### config.mk
export PLATFORM = ihp-sg13g2
export DESIGN_NAME = loc_cam_bien_muc
export DESIGN_NICKNAME = d
export VERILOG_FILES = /design/src/rtl/loc_cam_bien_muc_pkg.sv /design/src/rtl/loc_cam_bien_muc_loc_nhieu.sv /design/src/rtl/loc_cam_bien_muc.sv
export SDC_FILE = /design/constraint.sdc
export NUM_CORES = 1
export LEC_CHECK = 0
export BUFFER_PORTS_ARGS = -buffer_cell sg13g2_buf_2
export CORE_AREA = 18 18 81 84
export DETAILED_ROUTE_END_ITERATION = 12
export DIE_AREA = 0 0 99 102
export GPL_ROUTABILITY_DRIVEN = 0
export PLACE_DENSITY = 0.83
export REMOVE_ABC_BUFFERS = 1
export SYNTH_ARGS = -nofsm -noshare
export SYNTH_HDL_FRONTEND = slang
export SYNTH_SLANG_ARGS = --single-unit
### constraint.sdc
create_clock -name clk -period 1.15 [get_ports clk]
set_input_delay 0.1725 -clock clk [delete_from_list [all_inputs] [get_ports clk]]
set_output_delay 0.1725 -clock clk [all_outputs]
set_load 0.05 [all_outputs]
### src/rtl/loc_cam_bien_muc_pkg.sv
// muc_pkg: shared types and safe/reset constants for the level-sensor conditioning stage.
package muc_pkg;
    typedef enum logic [1:0] {INIT, RUN, SUSPECT, FAULT} muc_state_t;
    localparam logic SAFE_HIGH = 1'b1;
    localparam logic SAFE_LOW  = 1'b1;
    localparam logic DB_RST    = 1'b1;
endpackage

### src/rtl/loc_cam_bien_muc_loc_nhieu.sv
// loc_nhieu: 2-flop synchroniser plus counting debouncer for one float-switch channel.
module loc_nhieu
    import muc_pkg::*;
#(
    parameter int DEB_CYCLES = 16
) (
    input  logic clk,
    input  logic rst_n,
    input  logic d_raw,
    output logic d_db
);
    localparam int CW = $clog2(DEB_CYCLES);
    localparam logic [CW-1:0] LAST = CW'(DEB_CYCLES - 1);

    logic s1_q, s2_q, db_q, db_d;
    logic [CW-1:0] cnt_q, cnt_d;
    logic diff;

    assign diff  = s2_q != db_q;
    assign db_d  = (diff && cnt_q == LAST) ? s2_q : db_q;
    assign cnt_d = (diff && cnt_q != LAST) ? cnt_q + 1'b1 : '0;
    assign d_db  = db_q;

    always_ff @(posedge clk or negedge rst_n) begin
        if (!rst_n) begin
            s1_q  <= DB_RST;
            s2_q  <= DB_RST;
            db_q  <= DB_RST;
            cnt_q <= '0;
        end else begin
            s1_q  <= d_raw;
            s2_q  <= s1_q;
            db_q  <= db_d;
            cnt_q <= cnt_d;
        end
    end
endmodule

### src/rtl/loc_cam_bien_muc.sv
// loc_cam_bien_muc: debounces both tank-level switches, checks plausibility and
// forces the "tank full, pump off" pair during start-up and on sensor fault.
module loc_cam_bien_muc
    import muc_pkg::*;
#(
    parameter int DEB_CYCLES   = 16,
    parameter int FAULT_CYCLES = 64
) (
    input  logic clk,
    input  logic rst_n,
    input  logic high_raw,
    input  logic low_raw,
    output logic high,
    output logic low,
    output logic valid,
    output logic fault
);
    localparam int INIT_LAST = DEB_CYCLES + 1;
    localparam int CMAX      = (FAULT_CYCLES > INIT_LAST) ? FAULT_CYCLES : INIT_LAST;
    localparam int CW        = $clog2(CMAX + 1);

    muc_state_t state_q, state_d;
    logic [CW-1:0] cnt_q, cnt_d;
    logic db_high, db_low, bad, run;
    logic high_q, low_q, valid_q, fault_q;

    loc_nhieu #(.DEB_CYCLES(DEB_CYCLES)) u_high (.clk(clk), .rst_n(rst_n), .d_raw(high_raw), .d_db(db_high));
    loc_nhieu #(.DEB_CYCLES(DEB_CYCLES)) u_low  (.clk(clk), .rst_n(rst_n), .d_raw(low_raw),  .d_db(db_low));

    assign bad = db_high & ~db_low;

    // SUSPECT exits one count early so fault rises FAULT_CYCLES after the bad pair
    // appears, counting the RUN->SUSPECT edge.
    always_comb begin
        state_d = state_q;
        cnt_d   = cnt_q;
        case (state_q)
            INIT: begin
                state_d = (cnt_q == CW'(INIT_LAST)) ? RUN : INIT;
                cnt_d   = (cnt_q == CW'(INIT_LAST)) ? '0 : cnt_q + 1'b1;
            end
            RUN: begin
                state_d = bad ? SUSPECT : RUN;
                cnt_d   = '0;
            end
            SUSPECT: begin
                state_d = !bad ? RUN : (cnt_q == CW'(FAULT_CYCLES - 2)) ? FAULT : SUSPECT;
                cnt_d   = (!bad || cnt_q == CW'(FAULT_CYCLES - 2)) ? '0 : cnt_q + 1'b1;
            end
            FAULT: begin
                state_d = (!bad && cnt_q == CW'(FAULT_CYCLES - 1)) ? RUN : FAULT;
                cnt_d   = (bad || cnt_q == CW'(FAULT_CYCLES - 1)) ? '0 : cnt_q + 1'b1;
            end
            default: begin
                state_d = INIT;
                cnt_d   = '0;
            end
        endcase
    end

    assign run = (state_d == RUN) || (state_d == SUSPECT);

    always_ff @(posedge clk or negedge rst_n) begin
        if (!rst_n) begin
            state_q <= INIT;
            cnt_q   <= '0;
            high_q  <= SAFE_HIGH;
            low_q   <= SAFE_LOW;
            valid_q <= 1'b0;
            fault_q <= 1'b0;
        end else begin
            state_q <= state_d;
            cnt_q   <= cnt_d;
            high_q  <= run ? db_high : SAFE_HIGH;
            low_q   <= run ? db_low : SAFE_LOW;
            valid_q <= run;
            fault_q <= state_d == FAULT;
        end
    end

    assign high  = high_q;
    assign low   = low_q;
    assign valid = valid_q;
    assign fault = fault_q;
endmodule

==> results.sh, run 1 <==
export IMPL_port_buffers=7
export IMPL_mappedNetlistArea_um2=2185
export IMPL_wl_metal2_mm=1.711
export IMPL_worst_path_max_fanout=6
export IMPL_core_area_um2=4010
export IMPL_grt_antenna_before_repair=0
export IMPL_ys_seq_area_frac=0.6055
export IMPL_worst_pin_slew_ps=218.1
export IMPL_synth_comb_area_leader="simple AND/OR/NAND/NOR gates"
export IMPL_ios=8
export IMPL_finalCritPeriodShare=0.9359
export IMPL_maxSlewHeadroom=0.9130
export IMPL_fin_crit_ps=1076
export IMPL_grt_pass1_vias=853
export IMPL_place_inst=125
export IMPL_path_class="flip-flop to flip-flop"
export IMPL_skew_ps=4.841
export IMPL_crit_path_end_kind="flip-flop"
export IMPL_setup_viol=0
export IMPL_ys_flop_type="dfrbpq_1"
export IMPL_synth_area_mux_share=0.01661
export IMPL_clock_sinks=27
export IMPL_synth_area_per_cell_um2=19.68
export IMPL_grt_util_all_layers=0.04589
export IMPL_dp_worst_setup_slack_ps=130.1
export IMPL_synth_simple_area_share=0.1977
export IMPL_cts_buffer_depth=2
export IMPL_setup_tns_ps=0
export IMPL_drt_iter0_drc=53
export IMPL_first_pass_iters=4
export IMPL_area_growth_pct=7.558
export IMPL_cts_buffers=5
export IMPL_startpoint_type="flip-flop"
export IMPL_hold_violations=0
export IMPL_viasPerCell=6.305
export IMPL_routed_top_layer="Metal4"
export IMPL_finalInstanceArea_um2=2350
export IMPL_multiInputGateArea_um2=827.4
export IMPL_place_area_um2=2299
export IMPL_grt_max_degree=9
export IMPL_vias=826
export IMPL_grt_pass1_wl_mm=5.076
export IMPL_drv_slew=0
export IMPL_seqCellArea_um2=1323
export IMPL_peakVddDrop_uv=2062
export IMPL_crit_required_ps=1230
export IMPL_clk_pin_slew_ps=70
export IMPL_yosysWarningCount=1
export IMPL_synthCells=111
export IMPL_synth_compound_area_frac=0.08464
export IMPL_status="finished, final reports clean"
export IMPL_synth_cell_types=27
export IMPL_fin_ws_ps=73.67
export IMPL_drv_fanout=0
export IMPL_max_cap_violations=0
export IMPL_wl_metal3_mm=1.174
export IMPL_cts_hold_buf=0
export IMPL_post_dp_hpwl_mm=2.235
export IMPL_critPathArrivalTime_ps=1160
export IMPL_reg2reg_depth=4
export IMPL_fin_total_pwr_mw=1.613
export IMPL_antenna_left=0
export IMPL_min_path_cells=2
export IMPL_die_x_um=99
export IMPL_num_nets_final=136
export IMPL_p_leak_nw=111.1
export IMPL_dr_wl_metal4_um=114
export IMPL_gr_total_overflow=0
export IMPL_fmax_mhz=929.1
export IMPL_synth_xor_xnor_area_share=0.07974
export IMPL_startpoint="cnt_q[1]$_DFF_PN0_"
export IMPL_dieArea_um2=10100
export IMPL_wire_per_inst_um=22.90
export IMPL_fp_dieH_um=102
export IMPL_n_fill_cell=222
export IMPL_cts_setup_buffers=0
export IMPL_synth_seq_cells=27
export IMPL_initial_utilization=0.5448
export IMPL_nWellTaps=0
export IMPL_rsz0062_at_grt="no"
export IMPL_clk_insertion_delay_late_ps=200
export IMPL_final_cells=131
export IMPL_ctsResizeCount=0
export IMPL_wirelength_mm=3.000
export IMPL_p_per_area_nw_per_um2=686.3
export IMPL_htreeDepth=2
export IMPL_drc_errors=0
export IMPL_cts_tree="done"
export IMPL_cts_root_buf="buf_2"
export IMPL_min_delay_start="high_raw"
export IMPL_hp_class="primary input to flip-flop"
export IMPL_fp_row_count=17
export IMPL_diodes=0
export IMPL_timing_rr_start="cnt_q[1]$_DFF_PN0_"
export IMPL_drive_gt1_frac=0.1298
-- worst max-delay path, stage by stage (launching register included) --
cell      delay [ps]
dfrbpq_1         240
nand2b_1         130
or4_2            280
a22oi_1          160
and3_1           160
-- cells in the final DEF (no fill, tap or decap) --
cell,Yosys,final
a22oi_1,5,5
xor2_1,6,6
o21ai_1,4,4
a21oi_2,1,1
or4_2,1,1
nor2_1,11,11
xnor2_1,6,6
nor2b_2,1,1
mux2_1,2,2
and3_1,1,1
buf_2,0,12
or3_2,1,1
a21o_1,2,2
nor3_1,1,1
and2_1,5,5
or2_2,1,1
nand2_1,4,4
buf_1,1,8
or2_1,1,1
inv_1,5,6
dfrbpq_1,27,27
nor2b_1,3,3
nand3_1,5,5
nand3b_1,3,3
nand2b_1,4,4
or3_1,1,1
nand4_1,3,3
a21oi_1,6,6
-- registers in the layout, indices dropped and copies added (netlist names) --
| name | flops |
|---|---|
| u_high.s2_q | 1 |
| high | 1 |
| u_low.s2_q | 1 |
| state_q | 2 |
| low | 1 |
| cnt_q | 7 |
| u_high.d_db | 1 |
| fault | 1 |
| valid | 1 |
| u_low.d_db | 1 |
| u_low.s1_q | 1 |
| u_low.cnt_q | 4 |
| u_high.s1_q | 1 |
| u_high.cnt_q | 4 |
-- power by group --
part           switching [mW]  internal (mW)
registers              0.0162           1.28
clock network           0.170         0.0899
logic                  0.0344         0.0241
total                   0.220           1.39
-- synthesized netlist by cell type, types with 2 or more instances --
cell / instances / area share
a21o_1: 2 / 0.012
a21oi_1: 6 / 0.025
a22oi_1: 5 / 0.025
and2_1: 5 / 0.021
dfrbpq_1: 27 / 0.61
inv_1: 5 / 0.012
mux2_1: 2 / 0.017
nand2_1: 4 / 0.013
nand2b_1: 4 / 0.017
nand3_1: 5 / 0.021
nand3b_1: 3 / 0.017
nand4_1: 3 / 0.015
nor2_1: 11 / 0.037
nor2b_1: 3 / 0.012
o21ai_1: 4 / 0.017
xnor2_1: 6 / 0.040
xor2_1: 6 / 0.040
-- through the flow --
step	util	hold slack, ps
detailed placement	0.5733	186.4
global route	0.5860	49.90
global placement	0.5733	184.0
finish	0.5860	80.06
CTS	0.5860	69.45
floorplan	-	183.6
-- cells by family (layout without fill, tap and decap cells) --
family                    Yosys count  count (layout)
buffers and inverters               6              26
and+or+nand+nor                    46              46
xor gates and xnor gates           12              12
AOI/OAI and AO/OA                  18              18
DFF                                27              27
muxes                               2               2
-- area by class of cell --
class,count,share of cell area
clock inverters,1,0.002317
inverters,5,0.01158
clock buffers,5,0.01931
repair buffers,15,0.05174
multi-input cells,78,0.3521
flip-flops and latches,27,0.5629
-- layer usage --
layer / up-vias / track usage
Metal3: 22 / 0.05834
Metal4: 0 / 0.002821
Metal5: - / 0
Metal1: 440 / -
Metal2: 364 / 0.1302
-- final timing paths --
| path | endpoint | slack [ps] |
|---|---|---|
| worst min-delay path | u_high.s1_q$_DFF_PN1_ | 80 |
| min in group asynchronous | cnt_q[1]$_DFF_PN0_ | 190 |
| worst max-delay path | low$_DFF_PN1_ | 70 |
| worst max register to register | low$_DFF_PN1_ | 70 |
| max in group asynchronous | u_low.s2_q$_DFF_PN1_ | 670 |
| worst min register to register | u_high.s2_q$_DFF_PN1_ | 200 |
(Power assumes the default switching activity.)
==> run 2, diff against run 1 <==
Settings changed: SYNTH_HIERARCHICAL set to 1.
==> results.sh, run 2 <==
export IMPL_worst_path_max_fanout=7
export IMPL_mappedNetlistArea_um2=2192
export IMPL_startpoint_type="flip-flop"
export IMPL_layout_common_cells="dfrbpq_1 (27), nor2_1 (14), buf_2 (12), inv_1 (10)"
export IMPL_cts_buffers=5
export IMPL_place_inst=126
export IMPL_initial_utilization=0.5466
export IMPL_fin_crit_ps=972.4
export IMPL_grt_max_degree=9
export IMPL_synth_cell_types=23
export IMPL_reg2reg_slack_ps=180
export IMPL_crit_required_ps=1220
export IMPL_htreeDepth=2
export IMPL_drc_errors=0
export IMPL_layout_commonest_cell="dfrbpq_1"
export IMPL_viasPerCell=6.167
export IMPL_ctsResizeCount=0
export IMPL_grt_pass1_vias=821
export IMPL_reg_top3="cnt_q: 7 flops, u_high/cnt_q: 4 flops, u_low/cnt_q: 4 flops"
export IMPL_fin_total_pwr_mw=1.614
export IMPL_wirelength_mm=2.847
export IMPL_cp_slowest_cell="dfrbpq_1"
export IMPL_first_pass_iters=4
export IMPL_grt_util_all_layers=0.04464
export IMPL_clockPowerShare=0.167
export IMPL_comb_power_share=0.031
export IMPL_peakVddDrop_uv=4262
export IMPL_maxSlewHeadroom=0.9103
export IMPL_min_delay_start="low_raw"
export IMPL_skew_ps=3.609
export IMPL_drive_gt1_frac=0.1061
export IMPL_nWellTaps=0
export IMPL_clock_sinks=27
export IMPL_area_growth_pct=6.871
export IMPL_hold_slack_ps=62.08
export IMPL_crit_path_cell_trace="nand3_1 -> buf_1 -> nor2_1 -> xnor2_1 -> nor3_1"
export IMPL_drv_slew=0
export IMPL_grt_pass1_wl_mm=4.860
export IMPL_timing_rr_start="cnt_q[0]$_DFF_PN0_"
export IMPL_cts_buffer_depth=2
export IMPL_grt_antenna_before_repair=0
export IMPL_status="finished, final reports clean"
export IMPL_p_per_area_nw_per_um2=688.9
export IMPL_n_fill_cell=209
export IMPL_p_leak_nw=114.2
export IMPL_p_seq_frac=0.802
export IMPL_post_dp_hpwl_mm=2.162
export IMPL_synth_most_common_cell="dfrbpq_1"
export IMPL_drv_fanout=0
export IMPL_ios=8
export IMPL_largest_reg_flops=7
export IMPL_crit_path_end_kind="flip-flop"
export IMPL_power_net_switching_mw=0.2269
export IMPL_finalCritPeriodShare=0.8456
export IMPL_clk_insertion_delay_late_ps=200
export IMPL_diodes=0
export IMPL_fp_row_count=17
export IMPL_critPathArrivalTime_ps=1040
export IMPL_p_int_mw=1.387
export IMPL_worst_pin_slew_ps=224.9
export IMPL_rsz0062_at_grt="no"
export IMPL_yosysWarningCount=5
export IMPL_synth_seq_cells=27
export IMPL_dp_worst_setup_slack_ps=182.6
export IMPL_core_area_um2=4010
export IMPL_synth_area_per_cell_um2=19.23
export IMPL_path_class="flip-flop to flip-flop"
export IMPL_wire_per_inst_um=21.57
export IMPL_fmax_mhz=1028
export IMPL_num_nets_final=137
export IMPL_cts_hold_buf=0
export IMPL_dieArea_um2=10100
export IMPL_vias=814
export IMPL_ys_seq_area_frac=0.6035
export IMPL_max_cap_violations=0
export IMPL_regMostFlops="cnt_q"
export IMPL_setup_tns_ps=0
export IMPL_cp_num_buf_inv=1
export IMPL_gr_total_overflow=0
export IMPL_synthCells=114
export IMPL_antenna_left=0
export IMPL_port_buffers=7
export IMPL_fin_ws_ps=177.6
export IMPL_cpPeakStageDelay_ps=260
export IMPL_drt_iter0_drc=68
export IMPL_die_x_um=99
export IMPL_synth_top_area_cell="dfrbpq_1"
export IMPL_ys_top_cells_by_area="dfrbpq_1 (60%), nor2_1 (4.6%), xor2_1 (4.6%), xnor2_1 (3.3%), nand2b_1 (2.9%)"
export IMPL_fp_dieH_um=102
export IMPL_clk_pin_slew_ps=70
export IMPL_hold_violations=0
export IMPL_cts_setup_buffers=0
export IMPL_p_sw_frac=0.1406
export IMPL_ys_flop_type="dfrbpq_1"
export IMPL_hold_path_endpoint="u_low/s1_q$_DFF_PN1_"
export IMPL_setup_viol=0
export IMPL_r2r_end="cnt_q[5]$_DFF_PN0_"
export IMPL_synthTopCellsByCount="dfrbpq_1 (27), nor2_1 (14), inv_1 (9)"
export IMPL_reg2reg_depth=5
export IMPL_synth_top_area_share=0.6035
export IMPL_final_cells=132
export IMPL_cp_top_family="simple AND/OR/NAND/NOR gates"
export IMPL_cts_root_buf="buf_2"
export IMPL_min_path_cells=2
export IMPL_hp_class="primary input to flip-flop"
export IMPL_cts_tree="done"
==> run 2: layout make-up <==
class / count / area (um^2) / area share
flip-flops and latches: 27 / 1323 / 0.5647
multi-input cells: 78 / 820.1 / 0.3501
repair buffers: 12 / 99.79 / 0.04260
inverters: 9 / 48.99 / 0.02091
clock buffers: 5 / 45.36 / 0.01936
clock inverters: 1 / 5.443 / 0.002324
==> run 2: worst reg2reg max path, stage by stage (launching register included) <==
cell and delay [ps]:
dfrbpq_1 260, nand3_1 170, buf_1 130, nor2_1 90
xnor2_1 90, nor3_1 100
==> run 2: how the worst max path moves through the flow <==
stage	startpoint	end	slack [ps]	depth (start not counted)
2_1_floorplan	cnt_q[0]$_DFF_PN0_	cnt_q[2]$_DFF_PN0_	240	4
3_3_place_gp	cnt_q[0]$_DFF_PN0_	cnt_q[0]$_DFF_PN0_	220	4
5_1_grt	u_high/d_db$_DFFE_PN1P_	cnt_q[3]$_DFF_PN0_	50	4
6_report	cnt_q[0]$_DFF_PN0_	cnt_q[5]$_DFF_PN0_	180	5
3_5_place_dp	cnt_q[0]$_DFF_PN0_	cnt_q[5]$_DFF_PN0_	180	4
4_1_cts	cnt_q[0]$_DFF_PN0_	cnt_q[5]$_DFF_PN0_	170	4
==> run 2: routing by layer <==
layer   GRT usage  part of all wire  routed length [um]  up-vias
Metal1          -                 -                   -      445
Metal5          0                 0                   0        -
Metal3    0.06094              0.40                1139       17
Metal4          0             0.030                  84        0
Metal2     0.1241              0.57                1624      352
==> run 2: cells by family after synthesis <==
logic type / share of synthesized area
compound gates: 0.05707
xor+xnor: 0.07947
buf+inv: 0.02235
flops: 0.6035
mux: 0.02484
simple gates: 0.2128
==> run 2: power groups by stage <==
stage,clock [mW],combinational (mW),sequential [mW]
2_1_floorplan,0,0.0242,1.32
3_3_place_gp,0,0.0493,1.32
3_5_place_dp,0,0.0518,1.32
4_1_cts,0.278,0.0522,1.29
5_1_grt,0.313,0.0567,1.29
6_report,0.270,0.0506,1.29
==> run 2: stage by stage <==
| stage | instance area, um^2 | util |
|---|---|---|
| after floorplan | 2192 | - |
| after global placement | 2292 | 0.5715 |
| after detailed placement | 2292 | 0.5715 |
| after CTS | 2342 | 0.5842 |
| after global routing | 2342 | 0.5842 |
| final | 2342 | 0.5842 |
==> run 3, diff against run 2 <==
Clock period 1.15 ns to 1 ns, I/O delays scaled along.
==> results.sh, run 3 (synthesized netlist as in run 2, its figures left out) <==
export IMPL_hold_slack_ps=47.28
export IMPL_place_area_um2=2292
export IMPL_fin_ws_ps=28.04
export IMPL_grt_pass1_vias=861
export IMPL_diodes=0
export IMPL_p_per_area_nw_per_um2=768.3
export IMPL_finalCritPeriodShare=0.9720
export IMPL_cts_tree="done"
export IMPL_worst_pin_slew_ps=229.2
export IMPL_gr_total_overflow=0
export IMPL_skew_ps=4.023
export IMPL_setup_tns_ps=0
export IMPL_cts_buffers=5
export IMPL_drv_slew=0
export IMPL_place_inst=126
export IMPL_status="finished, final reports clean"
export IMPL_startpoint_type="flip-flop"
export IMPL_p_leak_nw=109.9
export IMPL_grt_util_all_layers=0.04380
export IMPL_fmax_mhz=1029
export IMPL_clk_pin_slew_ps=80
export IMPL_reg_top3="cnt_q: 7 flops, u_high/cnt_q: 4 flops, u_low/cnt_q: 4 flops"
export IMPL_layout_common_cells="dfrbpq_1 (21), nor2_1 (13), buf_2 (12), buf_1 (12), inv_1 (10)"
export IMPL_wirelength_mm=2.994
export IMPL_worst_path_max_fanout=6
export IMPL_clock_sinks=27
export IMPL_grt_max_degree=9
export IMPL_rsz0062_at_grt="yes"
export IMPL_fin_util=0.6036
export IMPL_regMostFlops="cnt_q"
export IMPL_crit_path_end_kind="flip-flop"
export IMPL_vias=873
export IMPL_drive_gt1_frac=0.1655
export IMPL_core_area_um2=4010
export IMPL_final_cells=139
export IMPL_grt_pass1_wl_mm=4.975
export IMPL_hp_class="primary input to flip-flop"
export IMPL_fin_total_pwr_mw=1.860
export IMPL_path_class="flip-flop to flip-flop"
export IMPL_layout_commonest_cell="dfrbpq_1"
export IMPL_peakVddDrop_uv=4849
export IMPL_hold_violations=0
export IMPL_drv_fanout=0
export IMPL_nWellTaps=0
export IMPL_port_buffers=7
export IMPL_area_growth_pct=10.43
export IMPL_cts_root_buf="buf_2"
export IMPL_num_nets_final=144
export IMPL_die_x_um=99
export IMPL_antenna_left=0
export IMPL_max_cap_violations=0
export IMPL_cts_buffer_depth=2
export IMPL_dp_worst_setup_slack_ps=19.72
export IMPL_clk_insertion_delay_late_ps=200
export IMPL_htreeDepth=2
export IMPL_first_pass_iters=4
export IMPL_dieArea_um2=10100
export IMPL_finalInstanceArea_um2=2420
export IMPL_grt_antenna_before_repair=0
export IMPL_viasPerCell=6.281
export IMPL_drt_iter0_drc=51
export IMPL_fp_dieH_um=102
export IMPL_maxSlewHeadroom=0.9086
export IMPL_post_dp_hpwl_mm=2.089
export IMPL_wire_per_inst_um=21.54
export IMPL_crit_required_ps=1090
export IMPL_fp_row_count=17
export IMPL_fin_crit_ps=972.0
export IMPL_n_fill_cell=206
export IMPL_setup_viol=0
export IMPL_critPathArrivalTime_ps=1070
export IMPL_largest_reg_flops=7
export IMPL_drc_errors=0
export IMPL_initial_utilization=0.5466
export IMPL_ios=8
run 3: changes by cell type in the layout (fill, tap and decap cells not counted), sizes merged:
cell  change
buf       +7
run 3: timing repair:
action | in CTS | in global routing
pin swaps | 1 | 8
setup buffers | 0 | 8
setup endpoints to repair | 1 | 9
hold buffers | 0 | 0
resized for setup | 0 | 9
run 3: worst paths after layout:
check                                       from                    end  slack (ps)  cells after the start
max                           cnt_q[0]$_DFF_PN0_   state_q[1]$_DFF_PN0_          30                      5
min                                     high_raw  u_high/s1_q$_DFF_PN1_          50                      2
max reg2reg                   cnt_q[0]$_DFF_PN0_   state_q[1]$_DFF_PN0_          30                      5
min reg2reg                u_high/s1_q$_DFF_PN1_  u_high/s2_q$_DFF_PN1_         200                      0
max in group asynchronous                  rst_n        fault$_DFF_PN0_         530                      2
min in group asynchronous                  rst_n     cnt_q[3]$_DFF_PN0_         170                      1
run 3: critical path, stage by stage, from the launching register on:
cell      delay [ps]
dfrbpq_2         230
nand3_1          170
or3_1            230
buf_1             90
a21oi_1           90
o21ai_1           70
run 3: report_power, final:
| part | switching [mW] | internal, mW |
|---|---|---|
| combinational | 0.0357 | 0.0242 |
| sequential | 0.0188 | 1.47 |
| clock | 0.209 | 0.104 |
| total | 0.264 | 1.60 |
run 3: per-layer routing:
layer,vias up,GRT usage,wire (um)
Metal2,398,0.1157,1750
Metal1,457,-,-
Metal5,-,0,0
Metal4,0,0,53
Metal3,18,0.06466,1190
run 3: layout make-up:
type | instances | area, um^2 | area share
flip-flops and latches | 27 | 1334 | 0.5510
multi-input cells | 78 | 836.4 | 0.3456
repair buffers | 19 | 150.6 | 0.06222
inverters | 9 | 48.99 | 0.02024
clock buffers | 5 | 45.36 | 0.01874
clock inverters | 1 | 5.443 | 0.002249
